--- config.mk ---
export PLATFORM = asap7
export DESIGN_NAME = seg_disp_ctrl
export DESIGN_NICKNAME = d
export VERILOG_FILES = /design/src/rtl/seg_disp_ctrl.sv
export SDC_FILE = /design/constraint.sdc
export NUM_CORES = 1
export LEC_CHECK = 0
export ABC_AREA = 1
export ABC_CLOCK_PERIOD_IN_PS = 1130
export BUFFER_PORTS_ARGS = -buffer_cell BUFx4_ASAP7_75t_R
export CAP_MARGIN = 30
export CORE_MARGIN = 1
export CORE_UTILIZATION = 44
export CORNER = WC
export CTS_BUF_LIST = BUFx8_ASAP7_75t_R
export CTS_CLUSTER_DIAMETER = 50
export DETAILED_ROUTE_END_ITERATION = 16
export MAX_ROUTING_LAYER = M5
export PLACE_DENSITY = 0.69
export SKIP_CTS_REPAIR_TIMING = 1
export SLEW_MARGIN = 20
export SYNTH_ARGS = -nofsm -noshare
export SYNTH_HDL_FRONTEND = slang
export SYNTH_SLANG_ARGS = --single-unit
export TNS_END_PERCENT = 30
--- constraint.sdc ---
# times in ps, capacitances in fF
create_clock -name clk -period 1130 [get_ports clk]
set_input_delay 0 -clock clk [delete_from_list [all_inputs] [get_ports clk]]
set_output_delay 0 -clock clk [all_outputs]
set_load 2 [all_outputs]
--- src/rtl/seg_disp_ctrl.sv ---
// seg_disp_ctrl: shares a 6-digit segment display between background source A and priority source B,
// with hex-to-segment encoding, leading-zero blanking, decimal points and digit blink.
module seg_disp_ctrl #(
   parameter int HOLD_CYCLES  = 150_000_000,
   parameter int BLINK_CYCLES = 12_500_000,
   parameter bit RETRIGGER    = 1'b1
) (
   input  logic        clk,
   input  logic        rst,
   input  logic [23:0] a_digits,
   input  logic [5:0]  a_dp,
   input  logic [23:0] b_digits,
   input  logic [5:0]  b_dp,
   input  logic        b_valid,
   output logic        b_ready,
   input  logic        lz_blank,
   input  logic [5:0]  blink_mask,
   output logic        showing_b,
   output logic [7:0]  seg_data_0,
   output logic [7:0]  seg_data_1,
   output logic [7:0]  seg_data_2,
   output logic [7:0]  seg_data_3,
   output logic [7:0]  seg_data_4,
   output logic [7:0]  seg_data_5
);
   localparam int HW = HOLD_CYCLES > 1 ? $clog2(HOLD_CYCLES) : 1;
   localparam int BW = BLINK_CYCLES > 1 ? $clog2(BLINK_CYCLES) : 1;
   localparam logic [7:0] SEG [16] = '{8'hC0, 8'hF9, 8'hA4, 8'hB0, 8'h99, 8'h92, 8'h82, 8'hF8,
                                        8'h80, 8'h90, 8'h88, 8'h83, 8'hC6, 8'hA1, 8'h86, 8'h8E};
   typedef enum logic {SHOW_A, SHOW_B} state_t;
   state_t state, state_nxt;
   logic [HW-1:0] hold_cnt, hold_nxt;
   logic [BW-1:0] blink_cnt;
   logic blink_wrap, hidden, accept, all_zero;
   logic [23:0] b_q, src_d;
   logic [5:0] b_dp_q, src_p;
   logic [7:0] seg_q [6];
   logic [7:0] seg_nxt [6];
   assign b_ready = !rst && (state == SHOW_A || RETRIGGER);
   assign accept = b_valid && b_ready;
   assign blink_wrap = blink_cnt == BW'(BLINK_CYCLES - 1);
   always_ff @(posedge clk) begin
      if (rst) begin
         state <= SHOW_A;
         hold_cnt <= '0;
      end else begin
         state <= state_nxt;
         hold_cnt <= hold_nxt;
      end
   end
   // An accept always wins over hold expiry, so a retrigger restarts the full hold.
   always_comb begin
      state_nxt = state;
      hold_nxt = hold_cnt;
      if (accept) begin
         state_nxt = SHOW_B;
         hold_nxt = HW'(HOLD_CYCLES - 1);
      end else if (state == SHOW_B) begin
         state_nxt = hold_cnt == '0 ? SHOW_A : SHOW_B;
         hold_nxt = hold_cnt == '0 ? hold_cnt : hold_cnt - HW'(1);
      end
   end
   always_ff @(posedge clk) begin
      if (accept) begin
         b_q <= b_digits;
         b_dp_q <= b_dp;
      end
   end
   always_ff @(posedge clk) begin
      if (rst) begin
         blink_cnt <= '0;
         hidden <= 1'b0;
      end else begin
         blink_cnt <= blink_wrap ? '0 : blink_cnt + BW'(1);
         hidden <= hidden ^ blink_wrap;
      end
   end
   // Walk from the top digit down so all_zero means "this nibble and every higher one is 0".
   always_comb begin
      src_d = state == SHOW_B ? b_q : a_digits;
      src_p = state == SHOW_B ? b_dp_q : a_dp;
      all_zero = 1'b1;
      for (int i = 5; i >= 0; i--) begin
         all_zero = all_zero && src_d[4*i +: 4] == 4'h0;
         seg_nxt[i] = (hidden && blink_mask[i]) || (lz_blank && all_zero && i != 0) ? 8'hff
                      : {~src_p[i], SEG[src_d[4*i +: 4]][6:0]};
      end
   end
   always_ff @(posedge clk) begin
      if (rst) begin
         seg_q <= '{default: 8'hff};
         showing_b <= 1'b0;
      end else begin
         seg_q <= seg_nxt;
         showing_b <= state == SHOW_B;
      end
   end
   assign seg_data_0 = seg_q[0];
   assign seg_data_1 = seg_q[1];
   assign seg_data_2 = seg_q[2];
   assign seg_data_3 = seg_q[3];
   assign seg_data_4 = seg_q[4];
   assign seg_data_5 = seg_q[5];
endmodule

* Yosys cells after proc, flatten, opt, wreduce, memory -nomap -nowiden
Memory sizes are Yosys's and may differ from the RTL's. A register that Yosys moved wholly into a read port is not among the register bits. Cells that the tools add are included. W data, S select, Z words.
Word-level totals: output and inout port bits 50, ROM bits 768, bits of input ports 70, memories kept 6, register bits 133
Operators by class: reductions and logical operators 39, bitwise operators 14, equal/unequal tests 2, muxes and demuxes 20, order comparisons 6, $add $sub $neg 2
Memory list:
- (name not given) | words 16, width 8, read ports 1, clocked after memory_dff 1, write ports 0, line 86 | : {~src_p[i], SEG[src_d[4*i +: 4]][6:0]};
- (name not given) | words 16, width 8, read ports 1, clocked after memory_dff 1, write ports 0, line 86
- (name not given) | words 16, width 8, read ports 1, clocked after memory_dff 1, write ports 0, line 86
- (name not given) | words 16, width 8, read ports 1, clocked after memory_dff 1, write ports 0, line 86
- (name not given) | words 16, width 8, read ports 1, clocked after memory_dff 1, write ports 0, line 86
- (name not given) | words 16, width 8, read ports 1, clocked after memory_dff 1, write ports 0, line 86
Operator list (count):
- $mux W28 | 3
- $mux W7 | 12
- $ge A5 B5 Y1 const B | 6
- $not A4 Y5 | 6
- $logic_not A28 Y1 | 1
- $sub A28 B1 Y28 const B | 1
- $add A24 B1 Y24 const B | 1
- $eq A24 B24 Y1 const B | 1
- $mux W24 | 1
- $logic_not A4 Y1 | 5
- $logic_and A1 B1 Y1 | 16
- $reduce_or A2 Y1 | 8
- $not A1 Y1 | 7
- $mux W6 | 1
- $logic_or A1 B1 Y1 | 5
- $reduce_and A2 Y1 | 2
- $mux W1 | 3
- $ne A2 B2 Y1 const B | 1
- $reduce_bool A2 Y1 | 1
- $logic_not A1 Y1 | 1
- $xor A1 B1 Y1 | 1

* Longest topological paths before layout
Gate-level depths: netlist (run 1).
depth after elaboration 9, gate-level depth with buffers 11, gate-level depth less buffers 9

* Worst setup path before layout (run 1)
No wires, ideal clock.
path kind register to register, start register hold_cnt[12], end register hold_cnt[11], data arrival time 427.0 ps, path buffers 1, required time 1100.2 ps, cell stages (with the launch flop) 11, path slack 673.2 ps, path through DFFHQNx1 > NAND2x1 > NOR2x1 > AND2x2 > NAND2x1 > NOR2x1 > AOI21x1 > BUFx2 > AND2x2 > NAND2x1 > AOI21x1
On the way: cells in the longest elaborated chain, start to end 3
RTL lines:
- start, declared | line 32 | logic [HW-1:0] hold_cnt, hold_nxt;
- start signal, assigned | line 48 | hold_cnt <= hold_nxt;
- $logic_not A28 Y1 | line 60 | hold_nxt = hold_cnt == '0 ? hold_cnt : hold_cnt - HW'(1);
- $not A1 Y1 (no line)
- $reduce_and A2 Y1 (no line)
No other way between the ends. A chain may end at the register's enable or synchronous reset.

* Worst setup path in the final report (run 1)
start register state, end register seg_q, in the netlist seg_data_1[3]
On the way: cells in the longest elaborated chain, start to end 9
RTL lines:
- start, declared | line 31 | state_t state, state_nxt;
- start signal, assigned | line 47 | state <= state_nxt;
- $mux W24 * | line 80 | src_d = state == SHOW_B ? b_q : a_digits;
- $logic_not A4 Y1 | line 84 | all_zero = all_zero && src_d[4*i +: 4] == 4'h0;
- $logic_and A1 B1 Y1 (4 in a row) | line 84
- $logic_and A1 B1 Y1 | line 85 | seg_nxt[i] = (hidden && blink_mask[i]) || (lz_blank && all_zero && i != 0) ? 8'hff
- $logic_or A1 B1 Y1 | line 85
- $reduce_or A2 Y1 (no line)
- end, declared | line 37 | logic [7:0] seg_q [6];
Every way passes the cells marked *; elsewhere a longest branch is shown, timed or not.

==> results of run 1 <==
## sequential cells by signal, indices dropped and copies added (netlist names)
register / flops
hold_cnt: 28
seg_data_5: 8
blink_cnt: 24
seg_data_2: 8
seg_data_3: 8
b_dp_q: 6
seg_data_4: 8
state: 1
seg_data_1: 8
b_q: 24
hidden: 1
seg_data_0: 8
showing_b: 1
## power by group
group / switching, mW / internal, mW / total, mW
clock: 0.0379 / 0.0525 / 0.0904
combinational: 0.0382 / 0.0398 / 0.0790
sequential: 0.00631 / 0.123 / 0.129
## worst min-delay path by stage
stage	cells after the start	from	slack [ps]	end
floorplan	1	b_dp[0]	13	b_dp_q[0]
CTS	2	b_digits[1]	-47	b_q[1]
finish	5	a_digits[20]	0.8	seg_data_5[0]
global placement	2	b_digits[11]	50	b_q[11]
global route	5	a_dp[5]	-0.1	seg_data_5[7]
detailed placement	2	b_digits[3]	51	b_q[3]
## layer usage
layer / GRT usage / up-vias / share of wire
M1: - / 3220 / -
M2: 0.1734 / 3919 / 0.42
M7: - / - / 0
M3: 0.1462 / 310 / 0.48
M6: - / 0 / 0
M5: 0.02384 / 0 / 0.036
M4: 0.02434 / 80 / 0.065
## logic make-up (layout without fill, tap and decap cells)
logic type / count (synthesis) / count (layout) / synth area share
AOI/OAI and AO/OA: 214 / 214 / 0.2107
xor gates and xnor gates: 7 / 7 / 0.01069
buffers and inverters: 170 / 368 / 0.08899
DFF: 133 / 133 / 0.3693
and+or+nand+nor: 365 / 365 / 0.3203
## through the flow
step | worst slack, ps | power, mW | hold WS [ps] | util | instance area, µm²
2_1_floorplan | 673.2 | 0.1912 | 12.73 | - | 105.0
4_1_cts | 498.0 | 0.2967 | -47.41 | 0.5235 | 121.8
5_1_grt | 474.0 | 0.3080 | -0.1091 | 0.5479 | 127.5
3_5_place_dp | 496.7 | 0.2081 | 50.52 | 0.5051 | 117.5
6_report | 498.2 | 0.2987 | 0.8223 | 0.5479 | 127.5
3_3_place_gp | 506.3 | 0.2079 | 50.36 | 0.5051 | 117.5
## tightest hold or removal path, delay by kind of cell
family          cells  cell delay, ps
buf+inv             1              27
simple gates        2              47
compound gates      2              34
## final cells by class
type	count	area [µm²]	share of cell area
inverter	138	6.153	0.04826
multi-input combinational	586	56.89	0.4462
clock buffer	22	3.849	0.03019
tap	112	3.266	0.02561
clock inverter	8	0.4228	0.003316
sequential	133	38.81	0.3044
timing repair buffer	200	18.11	0.1420
## placed cells by master, fill, tap and decap left out, types with 2 or more instances in the layout
cell type | synthesis | routed
NAND2x1 | 129 | 129
BUFx2 | 21 | 79
AO221x1 | 3 | 3
INVx2 | 4 | 7
OAI21x1 | 23 | 23
XOR2x2 | 6 | 6
NAND2x2 | 4 | 4
NOR3x1 | 4 | 4
NOR2x2 | 2 | 2
AOI22x1 | 3 | 3
DFFHQNx1 | 133 | 132
NAND3x1 | 7 | 7
OA21x2 | 50 | 50
AOI21x1 | 38 | 38
AND2x2 | 36 | 36
OA22x2 | 2 | 2
OR3x1 | 22 | 22
OA211x2 | 8 | 8
AO21x1 | 84 | 84
INVx3 | 2 | 3
OR4x1 | 2 | 2
AND4x1 | 8 | 8
BUFx4 | 0 | 119
NOR2x1 | 95 | 95
INVx1 | 132 | 136
BUFx8 | 0 | 22
AND3x1 | 49 | 49
OR2x2 | 5 | 5
==> impl_metrics.py, run 1 <==
metrics = {
    "run_status": {
        "status": "finished clean",
    },
    "sta": {
        "finalHoldViolations": 0,
        "grt_setup_unrepaired": "no",
        "fin_crit_sh": 0.5591,
        "tns_ps": 0,
        "worstMarginPinSlew_ps": 237.7,
        "setup_viol": 0,
        "slew_headroom": 0.2571,
        "timing.fmax_mhz": 1583,
        "min_period_ps": 631.8,
        "skew_ps": 5.835,
        "finalMaxSlewViolations": 0,
    },
    "critical_path": {
        "critical_path.max_stage_delay_ps": 192,
        "startpoint_type": "flip-flop",
        "cp_common_cell": "NAND2x1",
        "cp.arrival_ps": 695,
        "crit_start": "state",
        "cp-endpoint": "seg_data_1[3]",
        "criticalPathCategory": "reg2reg",
        "cp_slowest_cell": "DFFHQNx3",
        "cp_cell_sequence": "BUFx2 > NAND2x1 > OA21x2 > AND2x2 > NAND2x1 > NOR2x2 > AOI21x1 > NAND2x1",
        "reg2reg_slack_ps": 498,
        "crit_fanout": 40,
        "r2r_start": "state",
        "crit_family": "flip-flops",
        "crit_path_end_kind": "flip-flop",
        "cp_num_cells": 8,
        "reg2reg_to": "seg_data_1[3]",
        "cp.buffers_inverters": 1,
        "worst_r2r_path_depth": 8,
        "cp.required_ps": 1193,
    },
    "floorplanning": {
        "core_um2": 232.7,
        "die_y_um": 17.45,
        "die_w_um": 17.45,
        "dieArea_um2": 304.5,
        "rows": 56,
        "start_util": 0.4513,
        "io_pins": 120,
    },
    "global_route": {
        "grt-ovfl-total": 0,
        "grt_pass1_vias": 6643,
        "grt_pass1_wl_um": 3043,
        "grt_usage": 0.09779,
        "grt_max_degree": 60,
    },
    "drt": {
        "dr_wl_m4_um": 125,
        "wl_m2_um": 809,
        "wl_m3_um": 925,
        "wl_per_cell_um": 1.610,
        "ant_nets": 0,
        "viasPerCell": 6.279,
        "drc": 0,
        "first_iter_violations": 132,
        "dr_total_vias": 7529,
        "routed_wl_um": 1930,
        "dr.pass1.iters": 4,
    },
    "power": {
        "p_leak_nw": 1460,
        "vdd_drop_max_uv": 1003,
        "powerDensity_nw_per_um2": 2343,
    },
    "cts": {
        "clk_pin_slew_ps": 21,
        "insertion_delay_ps": 88,
        "cts_inserted_buffers": 17,
        "htreeDepth": 4,
        "ctsRootBufferMaster": "BUFx8",
        "numClockSinks": 133,
        "tritoncts": "built",
        "cts_buffer_depth": 2,
    },
    "synth": {
        "synthTopCellsByArea": "DFFHQNx1, NAND2x1, NOR2x1, AO21x1, INVx1",
        "async_reset_ff_frac": 0,
        "yosysTopAreaCell": "DFFHQNx1",
        "synthCells": 889,
        "syn_nets": 959,
        "yosys_most_used_dff": "DFFHQNx1",
        "ys_top_cells_by_count": "DFFHQNx1, INVx1, NAND2x1, NOR2x1, AO21x1",
        "yosysUniqueCellTypes": 36,
        "syn_area_um2": 105.0,
        "ys_ff_latch": 133,
        "postSynthAreaPerCell_um2": 0.1181,
        "synth_warnings": 1,
        "ys_seq_area_frac": 0.3693,
        "yosysTopAreaCellShare": 0.3693,
        "synth_most_common_cell": "DFFHQNx1",
    },
    "run": {
        "drv_cap": 0,
    },
    "finish": {
        "drive_above_1_share": 0.3211,
        "syn_to_final_growth_pct": 21.41,
        "n_fill_cell": 1239,
        "n_antenna_cell": 0,
        "final_cells": 1199,
        "final_nets": 1146,
    },
    "placement": {
        "hpwl_um": 1431,
        "port_buffers": 119,
        "gp_congestion": 0.5956,
        "dp_cells": 1091,
    },
    "min_path": {
        "hold_path.class": "in2reg",
    },
}
Note: power is estimated with default switching activity, not from simulation.
==> inputs of run 2 (changes only) <==
--- a/config.mk
+++ b/config.mk
@@ -5,8 +5,8 @@
 export SDC_FILE = /design/constraint.sdc
 export NUM_CORES = 1
 export LEC_CHECK = 0
-export ABC_AREA = 1
-export ABC_CLOCK_PERIOD_IN_PS = 1130
+export ABC_AREA = 0
+export ABC_CLOCK_PERIOD_IN_PS = 530
 export BUFFER_PORTS_ARGS = -buffer_cell BUFx4_ASAP7_75t_R
 export CAP_MARGIN = 30
 export CORE_MARGIN = 1
@@ -16,7 +16,7 @@
 export CTS_CLUSTER_DIAMETER = 50
 export DETAILED_ROUTE_END_ITERATION = 16
 export MAX_ROUTING_LAYER = M5
-export PLACE_DENSITY = 0.69
+export PLACE_DENSITY = 0.71
 export SKIP_CTS_REPAIR_TIMING = 1
 export SLEW_MARGIN = 20
 export SYNTH_ARGS = -nofsm -noshare
==> constraint.sdc (replaced) <==
# times in ps, capacitances in fF
create_clock -name clk -period 530 [get_ports clk]
set_input_delay 0 -clock clk [delete_from_list [all_inputs] [get_ports clk]]
set_output_delay 0 -clock clk [all_outputs]
set_load 2 [all_outputs]
==> run 2 against run 1 <==
Compared with the run above:
- cell count is 10% lower
- total power is 110% higher
- clock-buffer cell count is 1 lower
- clock skew is 0.18 ps lower
- flip-flop and latch count did not move
- clock power rose by 110%
- die area is 7.1% lower
==> impl_metrics.py, run 2 <==
metrics = {
    "critical_path": {
        "criticalPathCategory": "reg2reg",
        "cp-endpoint": "seg_data_2[4]",
        "crit_path_end_kind": "flip-flop",
        "cp.arrival_ps": 574,
        "crit_start": "state",
        "startpoint_type": "flip-flop",
        "reg2reg_slack_ps": 21,
        "cp_cell_sequence": "BUFx6f > NAND2x1 > OA21x2 > AND4x1 > AND4x1 > AO21x1 > AO221x1",
        "r2r_start": "state",
        "cp.required_ps": 595,
        "critical_path.max_stage_delay_ps": 115,
        "worst_r2r_path_depth": 7,
        "reg2reg_to": "seg_data_2[4]",
        "cp_common_cell": "AND4x1",
        "crit_fanout": 17,
        "cp_slowest_cell": "DFFHQNx3",
    },
    "drt": {
        "dr_total_vias": 7092,
        "drc": 0,
        "routed_wl_um": 1843,
        "wl_per_cell_um": 1.716,
        "ant_nets": 0,
        "first_iter_violations": 218,
        "dr.pass1.iters": 4,
        "viasPerCell": 6.603,
    },
    "synth": {
        "yosys_most_used_dff": "DFFHQNx1",
        "syn_nets": 817,
        "ys_ff_latch": 133,
        "yosysTopAreaCell": "DFFHQNx1",
        "yosysUniqueCellTypes": 32,
        "synth_most_common_cell": "DFFHQNx1",
        "ys_seq_area_frac": 0.4013,
        "synth_warnings": 1,
        "synthTopCellsByArea": "DFFHQNx1, AO21x1, OA21x2, XNOR2x2, NOR2x1",
        "ys_top_cells_by_count": "DFFHQNx1, AO21x1, INVx1, NOR2x1, AND2x2",
        "async_reset_ff_frac": 0,
        "synthCells": 747,
        "postSynthAreaPerCell_um2": 0.1294,
        "yosysTopAreaCellShare": 0.4013,
        "syn_area_um2": 96.64,
    },
    "cts": {
        "ctsRootBufferMaster": "BUFx8",
        "insertion_delay_ps": 89,
        "cts_buffer_depth": 2,
        "cts_inserted_buffers": 17,
        "htreeDepth": 4,
        "clk_pin_slew_ps": 22,
        "tritoncts": "built",
        "numClockSinks": 133,
    },
    "sta": {
        "tns_ps": 0,
        "timing.fmax_mhz": 1966,
        "finalHoldViolations": 0,
        "grt_setup_unrepaired": "no",
        "worstMarginPinSlew_ps": 220.2,
        "setup_viol": 0,
        "finalMaxSlewViolations": 0,
        "min_period_ps": 508.7,
        "timing.final.ws_setup_ps": 21.28,
        "slew_headroom": 0.3118,
        "fin_crit_sh": 0.9598,
        "skew_ps": 5.656,
    },
    "floorplanning": {
        "start_util": 0.4496,
        "die_y_um": 16.82,
        "dieArea_um2": 282.9,
        "die_w_um": 16.82,
        "io_pins": 120,
        "rows": 54,
        "core_um2": 214.9,
    },
    "placement": {
        "dp_slack_ps": 29.15,
        "dp_cells": 967,
        "hpwl_um": 1353,
        "port_buffers": 119,
        "gp_congestion": 0.6584,
    },
    "global_route": {
        "grt-ovfl-total": 0,
        "gr-usage-m3": 0.1420,
        "use_m2": 0.1839,
        "grt_usage": 0.1009,
        "top_usage_layer": "M2",
        "grt_pass1_vias": 6143,
        "grt_pass1_wl_um": 2887,
        "grt_max_degree": 46,
        "use_m4": 0.02781,
    },
    "finish": {
        "drive_above_1_share": 0.4255,
        "n_antenna_cell": 0,
        "final_cell_mix": "DFFHQNx1, BUFx4, BUFx2",
        "largest_reg_flops": 28,
        "final_nets": 1026,
        "n_fill_cell": 1125,
        "fin_util": 0.5651,
        "registers.top_by_ff_count": "hold_cnt",
        "layout_commonest_cell": "DFFHQNx1",
        "final_cells": 1074,
        "top_regs": "hold_cnt: 28 flops, b_q: 24 flops, blink_cnt: 24 flops",
        "syn_to_final_growth_pct": 25.68,
    },
    "power": {
        "powerDensity_nw_per_um2": 5253,
        "vdd_drop_max_uv": 1826,
        "p_leak_nw": 1443,
        "power_mw": 0.6379,
    },
    "run": {
        "drv_cap": 0,
    },
    "min_path": {
        "hold_path.class": "in2reg",
    },
    "run_status": {
        "status": "finished clean",
    },
}
==> run 2: cell count changes in the layout (fill, tap and decap cells not counted), moves of 18 or more <==
cell,delta
AO221x1,+21
AOI21x1,-33
BUFx2,+18
INVx1,-64
NAND2x1,-85
NOR2x1,-47
XNOR2x2,+27
==> run 2: per-layer routing <==
layer,wire [µm],vias to the layer above,share of wire
M7,0,-,0
M6,0,0,0
M5,83,0,0.045
M4,132,103,0.072
M3,845,311,0.46
M2,781,3676,0.42
M1,-,3002,-
==> run 2: area by class of cell <==
type	instances	area [µm²]	area share
multi-input cells	515	52.50	0.4323
flip-flops and latches	133	38.81	0.3196
repair buffers	221	19.89	0.1637
clock buffers	21	3.674	0.03025
well taps	108	3.149	0.02593
inverters	68	2.974	0.02449
clock inverters	8	0.4520	0.003722
==> run 2: cell families after synthesis <==
kind of cell               count (synthesis)  synth area share
buffers and inverters                     99           0.05537
DFF                                      133            0.4013
xor gates and xnor gates                  35           0.05809
AOI/OAI and AO/OA                        201            0.2189
adders and majority gates                  5          0.006789
and+or+nand+nor                          274            0.2595
==> run 2: metrics by stage <==
stage | hold slack (ps) | cell area [µm²]
6_report | 2.885 | 121.5
5_1_grt | 0.2579 | 121.5
4_1_cts | -46.89 | 115.8
3_5_place_dp | 50.77 | 111.6
3_3_place_gp | 50.37 | 111.6
2_1_floorplan | 12.73 | 96.64
==> run 2: report_power, final <==
group	switching (mW)	internal, mW
logic	0.0749	0.0972
clock network	0.0806	0.107
registers	0.0135	0.263
==> run 2: how the worst min path moves through the flow <==
stage	cells past startpoint	end	start	slack [ps]
5_1_grt	4	seg_data_3[2]	a_digits[12]	0.3
2_1_floorplan	1	b_dp_q[0]	b_dp[0]	13
3_5_place_dp	2	b_dp_q[5]	b_dp[5]	51
4_1_cts	2	b_q[15]	b_digits[15]	-47
6_report	4	seg_data_3[2]	a_digits[12]	3
3_3_place_gp	2	b_q[15]	b_digits[15]	50
==> run 2: critical path, delay by kind of cell (launching register included) <==
family | cells | cell delay (ps)
AO/OA/AOI/OAI | 3 | 165
buffers and inverters | 1 | 50
flip-flops | 1 | 115
AND/OR/NAND/NOR | 3 | 149
==> inputs of run 3 (changes only) <==
--- a/config.mk
+++ b/config.mk
@@ -5,18 +5,18 @@
 export SDC_FILE = /design/constraint.sdc
 export NUM_CORES = 1
 export LEC_CHECK = 0
-export ABC_AREA = 0
+export ABC_AREA = 1
 export ABC_CLOCK_PERIOD_IN_PS = 530
 export BUFFER_PORTS_ARGS = -buffer_cell BUFx4_ASAP7_75t_R
 export CAP_MARGIN = 30
 export CORE_MARGIN = 1
 export CORE_UTILIZATION = 44
 export CORNER = WC
-export CTS_BUF_LIST = BUFx8_ASAP7_75t_R
+export CTS_BUF_LIST = BUFx4_ASAP7_75t_R BUFx8_ASAP7_75t_R
 export CTS_CLUSTER_DIAMETER = 50
 export DETAILED_ROUTE_END_ITERATION = 16
 export MAX_ROUTING_LAYER = M5
-export PLACE_DENSITY = 0.71
+export PLACE_DENSITY = 0.66
 export SKIP_CTS_REPAIR_TIMING = 1
 export SLEW_MARGIN = 20
 export SYNTH_ARGS = -nofsm -noshare
==> run 3 against run 2 <==
Compared with the run above:
- sequential power about the same
- worst hold slack improved by 0.70 ps
- global-route usage rose by 0.050 points
- clock skew grew 2.5 ps
- combinational power is 7% higher
- flip-flop and latch count did not move
- clock power hardly changed
- final area is 11% higher
- critical path type unchanged
- largest cell class unchanged
- largest power group unchanged
- highest routed layer unchanged
==> impl_metrics.py, run 3 (synthesized netlist as in run 1, its figures left out) <==
metrics = {
    "critical_path": {
        "cp_slowest_cell": "DFFHQNx3",
        "crit_fanout": 15,
        "crit_family": "simple AND/OR/NAND/NOR gates",
        "startpoint_type": "flip-flop",
        "cp.arrival_ps": 607,
        "crit_path_end_kind": "flip-flop",
        "criticalPathCategory": "reg2reg",
        "cp.required_ps": 630,
        "cp_cell_sequence": "BUFx6f > OA21x2 > NAND2x1 > NOR2x1 > NAND3x2 > NOR2x2 > AOI21x1 > NAND2x1",
        "critical_path.max_stage_delay_ps": 133,
        "cp_common_cell": "NAND2x1",
        "cp.buffers_inverters": 1,
    },
    "power": {
        "power_frac_seq": 0.425,
        "switchingPower_mw": 0.1858,
        "intPower_mw": 0.4561,
        "p_leak_nw": 1559,
        "powerDensity_nw_per_um2": 4790,
        "vdd_drop_max_uv": 1922,
        "combPwrFrac": 0.288,
        "swShare": 0.2888,
        "pwr-share-clk": 0.287,
    },
    "finish": {
        "registers.top_by_ff_count": "hold_cnt",
        "n_fill_cell": 1259,
        "final_cell_mix": "BUFx2, INVx1, DFFHQNx1",
        "syn_to_final_growth_pct": 27.92,
        "top_regs": "hold_cnt: 28 flops, b_q: 24 flops, blink_cnt: 24 flops",
        "final_cell_area_um2": 134.3,
        "n_antenna_cell": 0,
        "layout_commonest_cell": "BUFx2",
        "largest_reg_flops": 28,
        "drive_above_1_share": 0.3785,
        "final_cells": 1293,
        "final_nets": 1240,
    },
    "cts": {
        "numClockSinks": 133,
        "ctsRootBufferMaster": "BUFx4",
        "cts_inserted_buffers": 17,
        "cts_buffer_depth": 2,
        "clk_pin_slew_ps": 24,
        "tritoncts": "built",
        "insertion_delay_ps": 114,
        "htreeDepth": 4,
    },
    "floorplanning": {
        "core_um2": 232.7,
        "dieArea_um2": 304.5,
        "start_util": 0.4513,
        "rows": 56,
        "io_pins": 120,
        "die_w_um": 17.45,
        "die_y_um": 17.45,
    },
    "sta": {
        "slew_headroom": 0.3690,
        "hold_slack_ps": 3.582,
        "finalMaxSlewViolations": 0,
        "min_period_ps": 507.0,
        "worstMarginPinSlew_ps": 201.9,
        "tns_ps": 0,
        "skew_ps": 8.112,
        "fin_crit_sh": 0.9566,
        "finalHoldViolations": 0,
        "grt_setup_unrepaired": "no",
        "setup_viol": 0,
        "timing.fmax_mhz": 1972,
    },
    "global_route": {
        "grt-ovfl-total": 0,
        "grt_pass1_vias": 6728,
        "grt_pass1_wl_um": 3154,
        "grt_max_degree": 25,
        "grt_usage": 0.1014,
    },
    "run_status": {
        "status": "finished clean",
    },
    "drt": {
        "viasPerCell": 6.036,
        "first_iter_violations": 153,
        "dr.pass1.iters": 4,
        "routed_wl_um": 2060,
        "drc": 0,
        "wl_per_cell_um": 1.593,
        "dr_total_vias": 7804,
        "ant_nets": 0,
    },
    "placement": {
        "hpwl_um": 1510,
        "port_buffers": 119,
        "placed_area_um2": 119.3,
        "dp_cells": 1112,
        "gp_congestion": 0.6444,
    },
    "run": {
        "drv_cap": 0,
    },
    "min_path": {
        "hold_path.class": "in2reg",
    },
}
-- run 3: changes by cell type in the layout (fill, tap and decap cells not counted), sizes merged, moves of 7 or more --
cell,previous run,this run
AND4,24,8
OR3,30,22
OR2,20,5
AND2,48,36
XNOR2,28,1
NOR2,48,97
AND5,7,0
NAND2,44,133
INV,76,148
AOI21,5,38
BUF,242,314
AO221,24,3
-- run 3: layer usage --
metal	vias up	track usage	wire, µm
M4	89	0.02331	142
M3	284	0.1423	959
M6	0	-	0
M7	-	-	0
M5	0	0.02437	87
M1	3408	-	-
M2	4023	0.1928	872
-- run 3: path summary, 6_finish.rpt --
| kind | from | end | slack (ps) | cells past startpoint |
|---|---|---|---|---|
| worst max-delay path | state | seg_data_1[4] | 23 | 8 |
| worst max register to register | state | seg_data_1[4] | 23 | 8 |
| worst min register to register | blink_cnt[1] | blink_cnt[1] | 97 | 2 |
| worst min-delay path | a_digits[8] | seg_data_2[6] | 4 | 6 |
-- run 3: worst reg2reg max path: stages, from the launching register on --
cell      delay, ps
DFFHQNx3        133
BUFx6f           53
OA21x2           53
NAND2x1          45
NOR2x1           45
NAND3x2          42
NOR2x2           31
AOI21x1          68
NAND2x1          26
-- run 3: layout make-up --
class	count	area [µm²]	area share
multi-input cells	586	56.89	0.4235
flip-flops and latches	133	38.81	0.2889
repair buffers	294	25.22	0.1878
inverters	138	6.153	0.04580
clock buffers	20	3.281	0.02442
well taps	112	3.266	0.02431
clock inverters	10	0.7144	0.005318
-- run 3: power by group through the flow --
stage	combinational [mW]	clock (mW)	sequential [mW]
after global placement	0.165	0	0.281
after floorplan	0.127	0	0.279
after CTS	0.165	0.187	0.273
after detailed placement	0.165	0	0.281
after global routing	0.195	0.195	0.274
final	0.185	0.185	0.274
-- run 3: stage by stage --
step	worst slack (ps)	power (mW)	utilization
after floorplan	73.21	0.4063	-
after global placement	31.15	0.4453	0.5127
after detailed placement	24.22	0.4453	0.5127
after CTS	19.33	0.6259	0.5299
after global routing	0.3457	0.6643	0.5773
final	23.01	0.6435	0.5773
